==> src/rtl/vga_vram_writer_if.sv <==
// Requester bundle for the VGA VRAM write-port controller.
// Carries the two write requesters' valid/address/data/ready signals.
//   master : a requester pair (drives valid/address/data, receives ready)
//   slave  : the controller (receives valid/address/data, drives ready)
interface vga_vram_writer_if #(
  parameter int DATA_WIDTH = 8
);
  logic                  req0_valid;
  logic signed [31:0]    req0_address;
  logic [DATA_WIDTH-1:0] req0_data;
  logic                  req0_ready;
  logic                  req1_valid;
  logic signed [31:0]    req1_address;
  logic [DATA_WIDTH-1:0] req1_data;
  logic                  req1_ready;

  modport master (
    output req0_valid, req0_address, req0_data,
    output req1_valid, req1_address, req1_data,
    input  req0_ready, req1_ready
  );

  modport slave (
    input  req0_valid, req0_address, req0_data,
    input  req1_valid, req1_address, req1_data,
    output req0_ready, req1_ready
  );
endinterface

==> src/rtl/vga_vram_writer.sv <==
// Write-port controller for the VGA VRAM and its scroll registers.
// Shares the single VRAM write port between two requesters (round-robin),
// runs a whole-VRAM fill engine, double-buffers the scroll offsets so they
// change only at vertical sync, and counts frames.
// Ports:
//   clk, reset (async, active low)
//   req         : requester bundle (slave side), readies are combinational
//   fill_start / fill_color / fill_busy : fill engine control
//   scroll_h_in / scroll_v_in / scroll_load : pending scroll offsets
//   vsync       : asynchronous vertical sync, active low
//   vram_address / vram_din / vram_we : registered VRAM write port
//   offset_h / offset_v : applied scroll offsets
//   frame_count : vsync falling edges seen (wraps)
//   addr_err    : sticky, an out-of-range request was dropped
module vga_vram_writer #(
  parameter int DATA_WIDTH = 8,
  parameter int VRAM_DEPTH = 4096
) (
  input  logic                  clk,
  input  logic                  reset,
  vga_vram_writer_if.slave      req,
  input  logic                  fill_start,
  input  logic [DATA_WIDTH-1:0] fill_color,
  output logic                  fill_busy,
  input  logic signed [31:0]    scroll_h_in,
  input  logic signed [31:0]    scroll_v_in,
  input  logic                  scroll_load,
  input  logic                  vsync,
  output logic [31:0]           vram_address,
  output logic [DATA_WIDTH-1:0] vram_din,
  output logic                  vram_we,
  output logic signed [31:0]    offset_h,
  output logic signed [31:0]    offset_v,
  output logic [15:0]           frame_count,
  output logic                  addr_err
);
  typedef enum logic {IDLE = 1'b0, FILL = 1'b1} state_t;

  // One extra bit so the counter can reach VRAM_DEPTH, which marks the
  // trailing busy cycle after the last write has been issued.
  localparam int CNT_W = $clog2(VRAM_DEPTH) + 1;
  localparam logic [CNT_W-1:0] DEPTH_C = CNT_W'(VRAM_DEPTH);

  state_t                state, next_state;
  logic [CNT_W-1:0]      fill_cnt;
  logic [DATA_WIDTH-1:0] fill_col;
  logic                  fill_go, fill_own, fill_wr;
  logic [CNT_W-1:0]      fill_addr;
  logic [DATA_WIDTH-1:0] fill_data;
  logic                  last1;
  logic                  grant0, grant1;
  logic signed [31:0]    sel_addr;
  logic [DATA_WIDTH-1:0] sel_data;
  logic                  vs_s1, vs_s2, vs_s3, vs_fall;
  logic                  pend_valid;
  logic signed [31:0]    pend_h, pend_v;

  function automatic logic in_range(input logic signed [31:0] a);
    return (a >= 0) && (a < VRAM_DEPTH);
  endfunction

  // Fill FSM: state register plus address counter / colour capture.
  // The start cycle itself issues the write to address 0, so the counter
  // is cleared to the next address (1) when a fill is accepted.
  always_ff @(posedge clk or negedge reset) begin
    if (!reset) begin
      state    <= IDLE;
      fill_cnt <= '0;
      fill_col <= '0;
    end else begin
      state <= next_state;
      if (fill_go) begin
        fill_cnt <= CNT_W'(1);
        fill_col <= fill_color;
      end else if (fill_wr) begin
        fill_cnt <= fill_cnt + CNT_W'(1);
      end
    end
  end

  always_comb begin
    next_state = state;
    case (state)
      IDLE: if (fill_start) next_state = FILL;
      FILL: if (fill_cnt == DEPTH_C) next_state = IDLE;
    endcase
  end

  always_comb begin
    fill_busy = (state == FILL);
    fill_go   = (state == IDLE) && fill_start;
    fill_own  = fill_go || fill_busy;
    fill_wr   = fill_go || (fill_busy && (fill_cnt < DEPTH_C));
    fill_addr = fill_go ? '0 : fill_cnt;
    fill_data = fill_go ? fill_color : fill_col;
  end

  // Round-robin arbiter; last1 remembers which requester won last.
  // Readies are held low during reset so every output reads 0 then.
  always_comb begin
    grant0 = 1'b0;
    grant1 = 1'b0;
    if (reset && !fill_own) begin
      if (req.req0_valid && (!req.req1_valid || last1)) grant0 = 1'b1;
      else if (req.req1_valid)                          grant1 = 1'b1;
    end
    sel_addr = grant1 ? req.req1_address : req.req0_address;
    sel_data = grant1 ? req.req1_data    : req.req0_data;
  end

  assign req.req0_ready = grant0;
  assign req.req1_ready = grant1;

  always_ff @(posedge clk or negedge reset) begin
    if (!reset) begin
      last1 <= 1'b1;
    end else if (grant0) begin
      last1 <= 1'b0;
    end else if (grant1) begin
      last1 <= 1'b1;
    end
  end

  // Registered write port; out-of-range requests are consumed silently
  // apart from raising the sticky error flag.
  always_ff @(posedge clk or negedge reset) begin
    if (!reset) begin
      vram_we      <= 1'b0;
      vram_address <= '0;
      vram_din     <= '0;
      addr_err     <= 1'b0;
    end else begin
      vram_we <= 1'b0;
      if (fill_wr) begin
        vram_we      <= 1'b1;
        vram_address <= 32'(fill_addr);
        vram_din     <= fill_data;
      end else if (grant0 || grant1) begin
        if (in_range(sel_addr)) begin
          vram_we      <= 1'b1;
          vram_address <= sel_addr;
          vram_din     <= sel_data;
        end else begin
          addr_err <= 1'b1;
        end
      end
    end
  end

  // vsync: two-flop synchronizer, a delayed copy, then a registered
  // falling-edge pulse three clocks after the pin falls. Flops start at 0
  // so a low vsync at reset release never looks like an edge.
  always_ff @(posedge clk or negedge reset) begin
    if (!reset) begin
      vs_s1   <= 1'b0;
      vs_s2   <= 1'b0;
      vs_s3   <= 1'b0;
      vs_fall <= 1'b0;
    end else begin
      vs_s1   <= vsync;
      vs_s2   <= vs_s1;
      vs_s3   <= vs_s2;
      vs_fall <= vs_s3 && !vs_s2;
    end
  end

  // Scroll double-buffer and frame counter. A load coinciding with the
  // edge lands after the old pending value has been applied.
  always_ff @(posedge clk or negedge reset) begin
    if (!reset) begin
      pend_valid  <= 1'b0;
      pend_h      <= '0;
      pend_v      <= '0;
      offset_h    <= '0;
      offset_v    <= '0;
      frame_count <= '0;
    end else begin
      if (vs_fall) begin
        frame_count <= frame_count + 16'd1;
        if (pend_valid) begin
          offset_h   <= pend_h;
          offset_v   <= pend_v;
          pend_valid <= 1'b0;
        end
      end
      if (scroll_load) begin
        pend_h     <= scroll_h_in;
        pend_v     <= scroll_v_in;
        pend_valid <= 1'b1;
      end
    end
  end
endmodule

==> src/flat_wrapper.sv <==
// flat-port wrapper written by rule: the top's interface ports become plain ports
module vga_vram_writer_flat 
#(
  parameter int DATA_WIDTH = 8,
  parameter int VRAM_DEPTH = 4096
)
  (clk, reset, fill_start, fill_color, fill_busy, scroll_h_in, scroll_v_in, scroll_load, vsync, vram_address, vram_din, vram_we, offset_h, offset_v, frame_count, addr_err, req_req0_valid, req_req0_address, req_req0_data, req_req1_valid, req_req1_address, req_req1_data, req_req0_ready, req_req1_ready);
  vga_vram_writer_if #(.DATA_WIDTH(DATA_WIDTH)) req_i ();
  input  logic clk;
  input  logic reset;
  input  logic fill_start;
  input  logic [DATA_WIDTH-1:0] fill_color;
  output logic fill_busy;
  input  logic signed [31:0] scroll_h_in;
  input  logic signed [31:0] scroll_v_in;
  input  logic scroll_load;
  input  logic vsync;
  output logic [31:0] vram_address;
  output logic [DATA_WIDTH-1:0] vram_din;
  output logic vram_we;
  output logic signed [31:0] offset_h;
  output logic signed [31:0] offset_v;
  output logic [15:0] frame_count;
  output logic addr_err;
  input wire logic [$bits(req_i.req0_valid)-1:0] req_req0_valid;
  input wire logic [$bits(req_i.req0_address)-1:0] req_req0_address;
  input wire logic [$bits(req_i.req0_data)-1:0] req_req0_data;
  input wire logic [$bits(req_i.req1_valid)-1:0] req_req1_valid;
  input wire logic [$bits(req_i.req1_address)-1:0] req_req1_address;
  input wire logic [$bits(req_i.req1_data)-1:0] req_req1_data;
  output wire logic [$bits(req_i.req0_ready)-1:0] req_req0_ready;
  output wire logic [$bits(req_i.req1_ready)-1:0] req_req1_ready;
  assign req_i.req0_valid = req_req0_valid;
  assign req_i.req0_address = req_req0_address;
  assign req_i.req0_data = req_req0_data;
  assign req_i.req1_valid = req_req1_valid;
  assign req_i.req1_address = req_req1_address;
  assign req_i.req1_data = req_req1_data;
  assign req_req0_ready = req_i.req0_ready;
  assign req_req1_ready = req_i.req1_ready;
  vga_vram_writer #(.DATA_WIDTH(DATA_WIDTH), .VRAM_DEPTH(VRAM_DEPTH)) u_core (.clk(clk), .reset(reset), .req(req_i), .fill_start(fill_start), .fill_color(fill_color), .fill_busy(fill_busy), .scroll_h_in(scroll_h_in), .scroll_v_in(scroll_v_in), .scroll_load(scroll_load), .vsync(vsync), .vram_address(vram_address), .vram_din(vram_din), .vram_we(vram_we), .offset_h(offset_h), .offset_v(offset_v), .frame_count(frame_count), .addr_err(addr_err));
endmodule
==> config.mk <==
export PLATFORM = ihp-sg13g2
export DESIGN_NAME = vga_vram_writer_flat
export DESIGN_NICKNAME = d
export VERILOG_FILES = /design/src/rtl/vga_vram_writer_if.sv /design/src/rtl/vga_vram_writer.sv /design/src/flat_wrapper.sv
export SDC_FILE = /design/constraint.sdc
export NUM_CORES = 1
export LEC_CHECK = 0
export CORE_MARGIN = 20
export CORE_UTILIZATION = 45
export CTS_CLUSTER_DIAMETER = 60
export DETAILED_ROUTE_END_ITERATION = 12
export DONT_BUFFER_PORTS = 1
export PLACE_DENSITY_LB_ADDON = 0.2
export SETUP_SLACK_MARGIN = 0.4
export SYNTH_ARGS = -nofsm -noshare
export SYNTH_HDL_FRONTEND = slang
export SYNTH_SLANG_ARGS = --single-unit
==> constraint.sdc <==
create_clock -name clk -period 3.14 [get_ports clk]
set_clock_uncertainty 0.15 [all_clocks]
set_input_delay 0.471 -clock clk [delete_from_list [all_inputs] [get_ports clk]]
set_output_delay 0.471 -clock clk [all_outputs]
set_load 0.03 [all_outputs]
======== Yosys cells after proc, flatten, opt, wreduce, memory -nomap -nowiden ========
Index checks and enable logic that the tools add are counted.
storage, ports and cells
  output and inout bits ................... 125
  input port bits ......................... 159
  register bits after elaboration ......... 214
operators by class
  bitwise operators ....................... 3
  eq/ne operators ......................... 1
  magnitude comparators ................... 3
  muxes and demuxes ....................... 27
  reductions and logical operators ........ 21
  add/subtract/negate cells ............... 2
operator list
  cell                                                                            count
  32-bit two-way mux                                                              4
  8-bit two-way mux                                                               5
  13-bit two-way mux                                                              3
  32-bit by 1-bit >= comparator with 1-bit output, second input constant          1
  32-bit by 14-bit less-than comparator with 1-bit output, second input constant  1
  16-bit by 1-bit adder with 16-bit output, second input constant                 1
  1-bit two-way mux                                                               14
  13-bit by 1-bit adder with 13-bit output, second input constant                 1
  13-bit equality test, second input constant                                     1
  13-bit less-than comparator, second input constant                              1
  2-bit nonzero test                                                              5
  1-bit logical AND                                                               6
  1-bit logical OR                                                                4
  2-bit AND reduction                                                             2
  1-bit zero test                                                                 3
  1-bit NOT                                                                       3
  3-bit AND reduction                                                             1
  1-bit case mux with 2 select lines                                              1

======== Depth between registers and ports, before layout ========
Gate-level depths: netlist (run 1).
  word-level depth ........................ 12
  gate-level depth with buffers ........... 11
  depth with buffers taken out ............ 6

======== Worst setup path after synthesis (run 1) ========
Ideal clock, no wire load.
  path type ............................... input to register
  start point ............................. in req_req0_address[14]
  end point ............................... reg u_core.vram_address[10]
  path buffers ............................ 3
  path slack .............................. 1.448 ns
  setup time .............................. 0.139 ns
  arrival ................................. 1.403 ns
  cell stages on the path ................. 8
  data required time ...................... 2.851 ns
  cells stage by stage .................... nor4_1 and3_2 nand4_1 buf_2 a21o_1 buf_4 buf_8 a221oi_1
on the way
  word-level cells in the longest chain between the ends .. 5
  elaborated cells between the ends (all ways) .. 6
ends and longest elaborated chain
  element                                                                                                                     line                    text
  start: declaration                                                                                                          flat_wrapper.sv:26      input wire logic [$bits(req_i.req0_address)-1:0] req_req0_address;
  32-bit two-way mux *                                                                                                        vga_vram_writer.sv:107  sel_addr = grant1 ? req.req1_address : req.req0_address;
  32-bit by 1-bit >= comparator with 1-bit output or 32-bit by 14-bit less-than comparator with 1-bit output (tied branches)  vga_vram_writer.sv:59   return (a >= 0) && (a < VRAM_DEPTH);
  1-bit logical AND *                                                                                                         vga_vram_writer.sv:59
  2-bit nonzero test (no line) *                                                                                              --
  2-bit AND reduction (no line) *                                                                                             --
  end signal: assignment                                                                                                      vga_vram_writer.sv:136  vram_address <= 32'(fill_addr);
  end signal: assignment                                                                                                      vga_vram_writer.sv:141  vram_address <= sel_addr;
  end: declaration                                                                                                            vga_vram_writer.sv:29   output logic [31:0] vram_address,
Every way passes the cells marked *; elsewhere a longest branch is shown, timed or not.
A chain may end at the register's enable or synchronous reset.

======== Worst setup path in the final report (run 1) ========
  start point ............................. reg u_core.state (netlist: u_core.fill_busy)
  end point ............................... out req_req1_ready
on the way
  word-level cells in the longest chain between the ends .. 6
ends and longest elaborated chain
  element                   line                    text
  start: declaration        vga_vram_writer.sv:44   state_t state, next_state;
  start signal: assignment  vga_vram_writer.sv:71   state <= next_state;
  1-bit NOT                 vga_vram_writer.sv:91   fill_go = (state == IDLE) && fill_start;
  1-bit logical AND         vga_vram_writer.sv:91
  1-bit logical OR *        vga_vram_writer.sv:92   fill_own = fill_go || fill_busy;
  1-bit zero test *         vga_vram_writer.sv:103  if (reset && !fill_own) begin
  1-bit logical AND *       vga_vram_writer.sv:103
  1-bit two-way mux *       vga_vram_writer.sv:103
  end: declaration          flat_wrapper.sv:32      output wire logic [$bits(req_i.req1_ready)-1:0] req_req1_ready;
Marks and branches as above.

==> metrics.md, run 1 <==
| Metric | Value |
|---|---|
| Status | finished clean |
| Final wirelength | 30780 um |
| Die Span Y | 229.5 um |
| Die area | 52660 sq um |
| Post-synthesis sequential element count | 214 |
| Logic pwr share | 0.078 |
| LEAKAGE | 1221 nW |
| Worst Setup Slack post-DPL | 788.8 ps |
| Total design power | 8.189 mW |
| Part of the cycle the worst path needs | 0.6609 |
| Commonest cells after routing, fill and taps aside | dfrbpq_1, mux2_1, buf_1 |
| Clock sinks | 214 |
| Mapped cell area | 16160 sq um |
| Avg Cell Area, Syn | 24.63 sq um |
| Nets | 846 |
| Hold buffer count at cts | 0 |
| Vias in the first global route | 5457 |
| Final setup violation count | 0 |
| Clk root buf | buf_8 |
| Flop pwr share | 0.609 |
| Worst-Skew Late Latency | 290 ps |
| Startpoint types | register |
| CTS Buf Count | 38 |
| Total track usage | 0.07670 |
| Metal4 wire len | 538 um |
| Post-synth top area cell | dfrbpq_1 |
| Rows | 49 |
| DP Wirelength | 22980 um |
| Number of detailed-route iterations in the first pass | 4 |
| Initial Util | 0.4612 |
| Number of max-fanout violations in the final report | 0 |
| Initial antenna violation count | 0 |
| Post-synth cell types | 31 |
| Final ANT Viol Nets | 0 |
| VDD IR max | 5.223 mV |
| Kind of critical path | reg2out |
| Global-route wire length before repair | 45190 um |
| RSZ-0062 raised after global routing | no |
| Synth Instances | 656 |
| Via/cell ratio | 7.408 |
| Routed Metal2 length | 14180 um |
| MaxCap Viol Count | 0 |
| Layout area overhead | 9.951% |
| # Taps | 0 |
| Crit path time final | 2075 ps |
| Critical Path Fanout Max | 8 |
| Sw frac | 0.2087 |
| Max-slew violations | 0 |
| Ratio of cells with drive above 1 in the final layout | 0.07328 |
| Fmax | 481.9 MHz |
| Detailed-route via count | 5156 |
| Post CTS Setup Buffer Count | 0 |
| Cts repair resizes | 0 |
| Drt initial violations | 302 |
| Port bufs | 0 |
| Total gr overflow | 0 |
| DRC | 0 |
| Worst-Margin Slew | 419.8 ps |
| Post-DR wirelength/cell | 44.22 um |
| Clock-pin slew on the worst setup and hold paths | 20 ps |
| GPL Wtd Cong | 0.6670 |
| Ys Warns | 1 |
| CP arrival | 1450 ps |
| # IOs | 284 |
| Top-area cell type share of the netlist area | 0.6489 |
| Metal3 WL | 16060 um |
| CTS tree | built |
| Critical Path RT | 2520 ps |
| Largest net degree at the start of global routing | 218 |
| Top cells by area, synth | dfrbpq_1, mux2_1, and3_1 |
| Clock power frac | 0.313 |
| Max_slew headroom | 0.8326 |
| Max Root-Sink Buffers | 3 |
| CP Capture Type | output port |
| Worst hold path class | reg2reg |
| Setup TNS | 0 ps |
| Pwr dens | 461.0 nW/um^2 |
| Int Pwr | 6.479 mW |
| Core area | 35030 sq um |
| Sequential-to-total area share from yosys stat | 0.6489 |
| H-tree Lvls | 3 |
| Fin. Hold Viols | 0 |
| Die Wd | 229.5 um |
| Most common cell after layout, fill and taps aside | dfrbpq_1 |
| Core Util, Final | 0.5071 |
| P_sw | 1.709 mW |
| Post-Synthesis Net Count | 815 |
| Diode count | 0 |
| Setup ws final | 1065 ps |
[kinds of logic after synthesis]
group / Yosys count / synth area share
xor gates and xnor gates: 21 / 0.01887
buffers and inverters: 56 / 0.02864
AOI/OAI and AO/OA: 53 / 0.03570
muxes: 161 / 0.1808
DFF: 214 / 0.6489
and+or+nand+nor: 151 / 0.08704
[sequential cells by signal, indices dropped and copies added, names as in the netlist, 8 cells and up]
signal and cells:
u_core.vram_address 32, u_core.fill_col 8, u_core.vram_din 8, u_core.offset_h 32, u_core.pend_h 32, u_core.offset_v 32
u_core.frame_count 16, u_core.fill_cnt 13, u_core.pend_v 32
[worst max-delay path, cell delays in order (launching register included)]
cell and delay, ps:
dfrbpq_1 220, nor2_2 130, nand4_1 400, inv_4 110, buf_1 320
[stage by stage]
| stage | cell area, sq um | hold slack (ps) | std cells |
|---|---|---|---|
| CTS | 17760 | 41.06 | 696 |
| detailed placement | 16020 | 39.16 | 647 |
| global route | 17760 | 24.94 | 696 |
| floorplan | 16160 | 33.58 | 656 |
| finish | 17760 | 45.37 | 696 |
| global placement | 16020 | 34.87 | 647 |
[power by group through the flow]
stage	combinational, mW	clock [mW]	sequential [mW]
2_1_floorplan	0.562	0	4.86
3_5_place_dp	0.636	0	5.03
6_report	0.639	2.56	4.99
4_1_cts	0.637	2.59	5.01
5_1_grt	0.707	2.70	5.05
3_3_place_gp	0.609	0	5.02
[final cells by class]
class	instances	area [sq um]
clock buffers	43	1711
clock inverters	6	36.29
fillers	1795	17270
inverters	13	76.20
multi-input cells	386	5209
flip-flops and latches	214	10480
repair buffers	34	246.8
[cell usage after synthesis]
cell type  count
a21o_1         3
a21oi_1        5
a21oi_2        1
a221oi_1      12
a22oi_1        8
and2_1         3
and3_1        21
and3_2         3
and4_1         1
buf_1         33
buf_2          3
buf_4          5
buf_8          2
dfrbpq_1     214
inv_1         12
inv_4          1
mux2_1       161
nand2_1       29
nand2b_1       5
nand3_1       22
nand3b_1       3
nand4_1        9
nor2_1        31
nor2_2         1
nor2b_1        5
nor3_1         3
nor4_1        13
o21ai_1       24
or2_1          2
xnor2_1       13
xor2_1         8
[routing by layer]
layer / global-route usage / share of wire
Metal2: 0.1714 / 0.46
Metal3: 0.1382 / 0.52
Metal5: 0 / 0
Metal4: 0.00008386 / 0.017
[final timing paths]
| path | from | slack (ps) | end | depth (start not counted) |
|---|---|---|---|---|
| setup / recovery | u_core.fill_busy | 1060 | req_req1_ready | 4 |
| hold / removal | u_core.vs_s1 | 50 | u_core.vs_s2 | 0 |
| setup reg to reg | u_core.fill_busy | 1200 | u_core.vram_address[28] | 8 |
| hold reg to reg | u_core.vs_s1 | 50 | u_core.vs_s2 | 0 |
| max in group asynchronous | reset | 2470 | u_core.pend_v[1] | 0 |
| min in group asynchronous | reset | 170 | u_core.vram_address[25] | 0 |
(Power assumes the default switching activity.)
==> inputs of run 2 (changes only) <==
clock period = 1.7 ns   (was 3.14 ns; I/O delays follow)
==> run 2 against run 1 <==
Compared with the run above: the run now ends with hold timing unresolved; final cell count rose by 24%; largest power group unchanged; final area rose by 14%; non-clock buffer count rose by 174; via count rose by 13%; combinational power rose to 2.7 times the previous value; critical path type is now in2reg.
==> metrics.md, run 2 (same netlist as run 1, synthesis figures left out) <==
| Metric | Value |
|---|---|
| Status | finished with violations |
| Failing checks | hold timing |
| Crit path time final | 1584 ps |
| Critical Path RT | 1730 ps |
| Final wirelength | 34270 um |
| Layout area overhead | 25.72% |
| Final ANT Viol Nets | 0 |
| Cell family with most CP delay | buffers and inverters |
| Via/cell ratio | 6.748 |
| Sw frac | 0.2144 |
| Worst hold path class | in2async |
| H-tree Lvls | 2 |
| Crit path cell chain | nand4_1, buf_2, buf_1, nand4_1, buf_2, buf_1, buf_2, buf_1, a221oi_1, nand3b_1 |
| Clk root buf | buf_8 |
| Flop pwr share | 0.614 |
| Max_slew headroom | 0.8033 |
| Ratio of cells with drive above 1 in the final layout | 0.1140 |
| Diode count | 0 |
| Clock-pin slew on the worst setup and hold paths | 30 ps |
| Total design power | 14.90 mW |
| Clock power frac | 0.271 |
| Pwr dens | 733.4 nW/um^2 |
| Port bufs | 0 |
| Detailed-route via count | 5803 |
| RSZ-0062 raised after global routing | yes |
| Worst Setup Slack post-DPL | -204.4 ps |
| CP Capture Type | register |
| Die Span Y | 229.5 um |
| Startpoint types | input pin |
| Logic pwr share | 0.116 |
| Die area | 52660 sq um |
| Part of the cycle the worst path needs | 0.9316 |
| Number of detailed-route iterations in the first pass | 4 |
| Total track usage | 0.08303 |
| Worst-Margin Slew | 493.2 ps |
| Kind of critical path | in2reg |
| Initial antenna violation count | 0 |
| Rows | 49 |
| Nets | 1015 |
| Total gr overflow | 0 |
| Critical Path Fanout Max | 213 |
| CTS Buf Count | 33 |
| Crit-path slowest cell | a221oi_1 |
| Int Pwr | 11.70 mW |
| Initial Util | 0.4612 |
| Final setup violation count | 0 |
| DP Wirelength | 23890 um |
| GPL Wtd Cong | 0.6762 |
| CP max stage delay | 180 ps |
| Final hold slack | -53.63 ps |
| Vias in the first global route | 6190 |
| Largest net degree at the start of global routing | 217 |
| Most common cell after layout, fill and taps aside | dfrbpq_1 |
| Setup ws final | 116.3 ps |
| Fmax | 631.5 MHz |
| Worst path bufs/invs | 6 |
| Max-slew violations | 0 |
| # Taps | 0 |
| LEAKAGE | 1121 nW |
| Flop-to-flop setup slack | 140 ps |
| Die Wd | 229.5 um |
| VDD IR max | 10.52 mV |
| Fin. Hold Viols | 31 |
| Core area | 35030 sq um |
| CTS tree | built |
| MaxCap Viol Count | 0 |
| Drt initial violations | 290 |
| P_sw | 3.193 mW |
| Number of max-fanout violations in the final report | 0 |
| Post-DR wirelength/cell | 39.85 um |
| Global-route wire length before repair | 50100 um |
| Setup TNS | 0 ps |
| # IOs | 284 |
| Commonest cells after routing, fill and taps aside | dfrbpq_1, mux2_1, dlygate4sd3_1 |
| Clock sinks | 214 |
| Max Root-Sink Buffers | 3 |
| CP arrival | 1610 ps |
| Worst-Skew Late Latency | 300 ps |
| DRC | 0 |
==> run 2: changes by cell type in the layout (fill, tap and decap cells not counted), sizes merged <==
cell	change
buf	+50
dlygate4sd3	+114
==> run 2: final cells by class <==
class                   instances  area [sq um]
clock buffers                  33          1388
clock inverters                 6         39.92
fillers                      1608         14720
inverters                      13         76.20
multi-input cells             386          5262
flip-flops and latches        214         10490
repair buffers                208          3050
==> run 2: power groups by stage <==
stage	clock (mW)	sequential, mW	combinational (mW)
floorplan	0	8.97	1.04
global placement	0	9.17	1.32
detailed placement	0	9.19	1.37
CTS	4.07	9.15	1.62
global route	4.27	9.24	1.87
finish	4.03	9.14	1.72
==> run 2: worst paths after layout <==
check	from	end	cells after the start
setup / recovery	reset	u_core.vram_address[7]	10
hold / removal	reset	u_core.offset_h[10]	0
setup reg to reg	u_core.last1	u_core.vram_address[7]	11
hold reg to reg	u_core.vs_s1	u_core.vs_s2	0
max in group asynchronous	reset	u_core.offset_h[5]	1
min in group clk	scroll_load	u_core.pend_v[27]	1
==> run 2: repair_timing <==
action,CTS,global route
endpoints found under the hold margin,77,4
resized for setup,37,27
pin swaps,8,18
setup endpoints to repair,52,82
setup buffers,14,19
hold buffers,113,1
==> run 2: per-stage QoR <==
stage / cells / area [sq um] / utilization
floorplan: 656 / 16180 / -
global placement: 673 / 16340 / 0.4665
detailed placement: 674 / 16350 / 0.4667
CTS: 840 / 20010 / 0.5712
global route: 860 / 20310 / 0.5798
finish: 860 / 20310 / 0.5798
==> run 2: per-layer routing <==
metal / vias to the layer above / part of all wire / global-route usage / wire length [um]
Metal1: 2900 / - / - / -
Metal2: 2799 / 0.51 / 0.1993 / 17470
Metal3: 104 / 0.47 / 0.1382 / 16250
Metal4: 0 / 0.016 / 0.0008386 / 550
Metal5: - / 0 / 0 / 0
==> run 2: worst reg2reg max path, stage delays in order (launching register included) <==
cell and delay, ps:
dfrbpq_2 180, nand2b_1 80, nand4_1 50, buf_2 130, buf_1 90, nand4_1 90, buf_2 110, buf_1 80
buf_2 90, buf_1 80, a221oi_1 180, nand3b_1 110
==> inputs of run 3 (changes only) <==
SETUP_SLACK_MARGIN = 0.5   (was 0.4)
==> run 3 against run 2 <==
Compared with the run above: the flow still finishes with violations (hold timing); setup slack better by 130 ps; worst hold slack is essentially flat; via count decreased by 1.5%; flip-flop and latch count stayed put; first-iteration DRC count grew 15%; final area fell by 0.63%; wire length fell by 1.6%; die area unchanged; clock-buffer cell count grew 11; total power rose by 5.1%; register-to-register slack improved by 100 ps; clock power grew 20%; critical path type is now reg2reg; largest power group unchanged; highest routed layer unchanged.
==> metrics.md, run 3 (same netlist as run 1, synthesis figures left out) <==
| Metric | Value |
|---|---|
| Status | finished with violations |
| Failing checks | hold timing |
| DRC | 0 |
| Core area | 35030 sq um |
| Post-DR wirelength/cell | 40.00 um |
| Fmax | 686.3 MHz |
| Core Util, Final | 0.5761 |
| Part of the cycle the worst path needs | 0.8571 |
| Clock-pin slew on the worst setup and hold paths | 20 ps |
| Drt initial violations | 333 |
| Die area | 52660 sq um |
| Total gr overflow | 0 |
| Crit path time final | 1457 ps |
| Die Wd | 229.5 um |
| Routed Metal2 length | 16710 um |
| CTS Buf Count | 38 |
| Ratio of cells with drive above 1 in the final layout | 0.1471 |
| MaxCap Viol Count | 0 |
| Total track usage | 0.08291 |
| Detailed-route via count | 5718 |
| CP arrival | 1450 ps |
| Final wirelength | 33720 um |
| Worst hold path class | in2async |
| Commonest cells after routing, fill and taps aside | dfrbpq_1, mux2_1, dlygate4sd3_1 |
| Fin. Hold Viols | 28 |
| CTS tree | built |
| Worst r2r src | u_core.last1 |
| Global-route wire length before repair | 49390 um |
| Most common cell after layout, fill and taps aside | dfrbpq_1 |
| R2R cell count | 9 |
| Nets | 993 |
| Max_slew headroom | 0.8944 |
| Port bufs | 0 |
| Metal3 WL | 16640 um |
| # IOs | 284 |
| Number of max-fanout violations in the final report | 0 |
| Worst r2r dst | u_core.vram_address[3] |
| Clock sinks | 214 |
| Initial antenna violation count | 0 |
| Max-slew violations | 0 |
| Max Root-Sink Buffers | 3 |
| GPL Wtd Cong | 0.6897 |
| Kind of critical path | reg2reg |
| Diode count | 0 |
| Clk root buf | buf_8 |
| Pwr dens | 775.5 nW/um^2 |
| Initial Util | 0.4612 |
| H-tree Lvls | 3 |
| Largest net degree at the start of global routing | 218 |
| Flop-to-flop setup slack | 240 ps |
| Critical Path RT | 1690 ps |
| LEAKAGE | 1122 nW |
| Rows | 49 |
| Final ANT Viol Nets | 0 |
| Final setup violation count | 0 |
| Via/cell ratio | 6.783 |
| Number of detailed-route iterations in the first pass | 4 |
| Die Span Y | 229.5 um |
| Layout area overhead | 24.92% |
| Vias in the first global route | 6135 |
| Startpoint types | register |
| CP Capture Type | register |
| Cell count after placement | 668 |
| Worst-Margin Slew | 264.8 ps |
| Final hold slack | -53.86 ps |
| Worst-Skew Late Latency | 290 ps |
| DP Wirelength | 23570 um |
| Post-Layout Cell Count | 843 |
| # Taps | 0 |
| Critical Path Fanout Max | 8 |
| VDD IR max | 19.36 mV |
| RSZ-0062 raised after global routing | yes |
| Metal4 wire len | 370 um |
[run 3: cell count changes in the layout (fill, tap and decap cells not counted), sizes merged]
cell,delta
dlygate4sd3,-22
buf,+6
inv,-1
[run 3: metal layers]
| layer | vias to the layer above | share of wire | GRT usage |
|---|---|---|---|
| Metal1 | 2864 | - | - |
| Metal2 | 2766 | 0.50 | 0.1938 |
| Metal3 | 88 | 0.49 | 0.1426 |
| Metal4 | 0 | 0.011 | 0.0002516 |
| Metal5 | - | 0 | 0 |
[run 3: report_power, final]
part | internal, mW | switching, mW
registers | 8.09 | 1.16
logic | 0.997 | 0.586
clock network | 3.30 | 1.53
[run 3: worst max-delay path by stage]
stage	start	to	slack (ps)	depth (start not counted)
floorplan	u_core.fill_busy	u_core.vram_address[10]	190	11
global placement	reset	u_core.vram_address[8]	30	8
detailed placement	reset	u_core.vram_address[26]	-50	8
CTS	u_core.last1	u_core.vram_address[9]	240	9
global route	u_core.fill_busy	u_core.vram_address[8]	130	9
finish	u_core.last1	u_core.vram_address[3]	240	9
[run 3: what timing repair did]
item,CTS,global route
hold buffers,91,1
setup buffers,27,7
endpoints found under the hold margin,75,1
endpoints found under the setup margin,111,119
gates resized for setup,45,24
pin swaps,21,7
[run 3: final cells by class]
type | instances | area [sq um]
Clock buffer | 44 | 1756
Fill cell | 1646 | 14850
Inverter | 13 | 76.20
Multi-Input combinational cell | 386 | 5271
Sequential cell | 214 | 10500
Timing Repair Buffer | 181 | 2547
Clock inverter | 5 | 30.84
[run 3: stage by stage]
stage | setup slack [ps] | hold slack (ps) | cell area, sq um | TNS, ps | power, mW
2_1_floorplan | 190.1 | 33.58 | 16220 | 0 | 10.03
5_1_grt | 125.3 | 3.279 | 20180 | 0 | 16.13
4_1_cts | 238.3 | 3.841 | 19990 | 0 | 15.64
3_5_place_dp | -48.76 | 42.23 | 16300 | -641.3 | 10.51
6_report | 242.9 | -53.86 | 20180 | 0 | 15.65
3_3_place_gp | 34.70 | 36.09 | 16300 | 0 | 10.46
[run 3: critical path, stage by stage (launching register included)]
cell,delay [ps]
dfrbpq_2,180
nand2b_1,90
nand4_1,50
buf_2,100
buf_2,80
nand4_1,160
a21o_1,180
buf_4,100
buf_8,80
a221oi_1,140
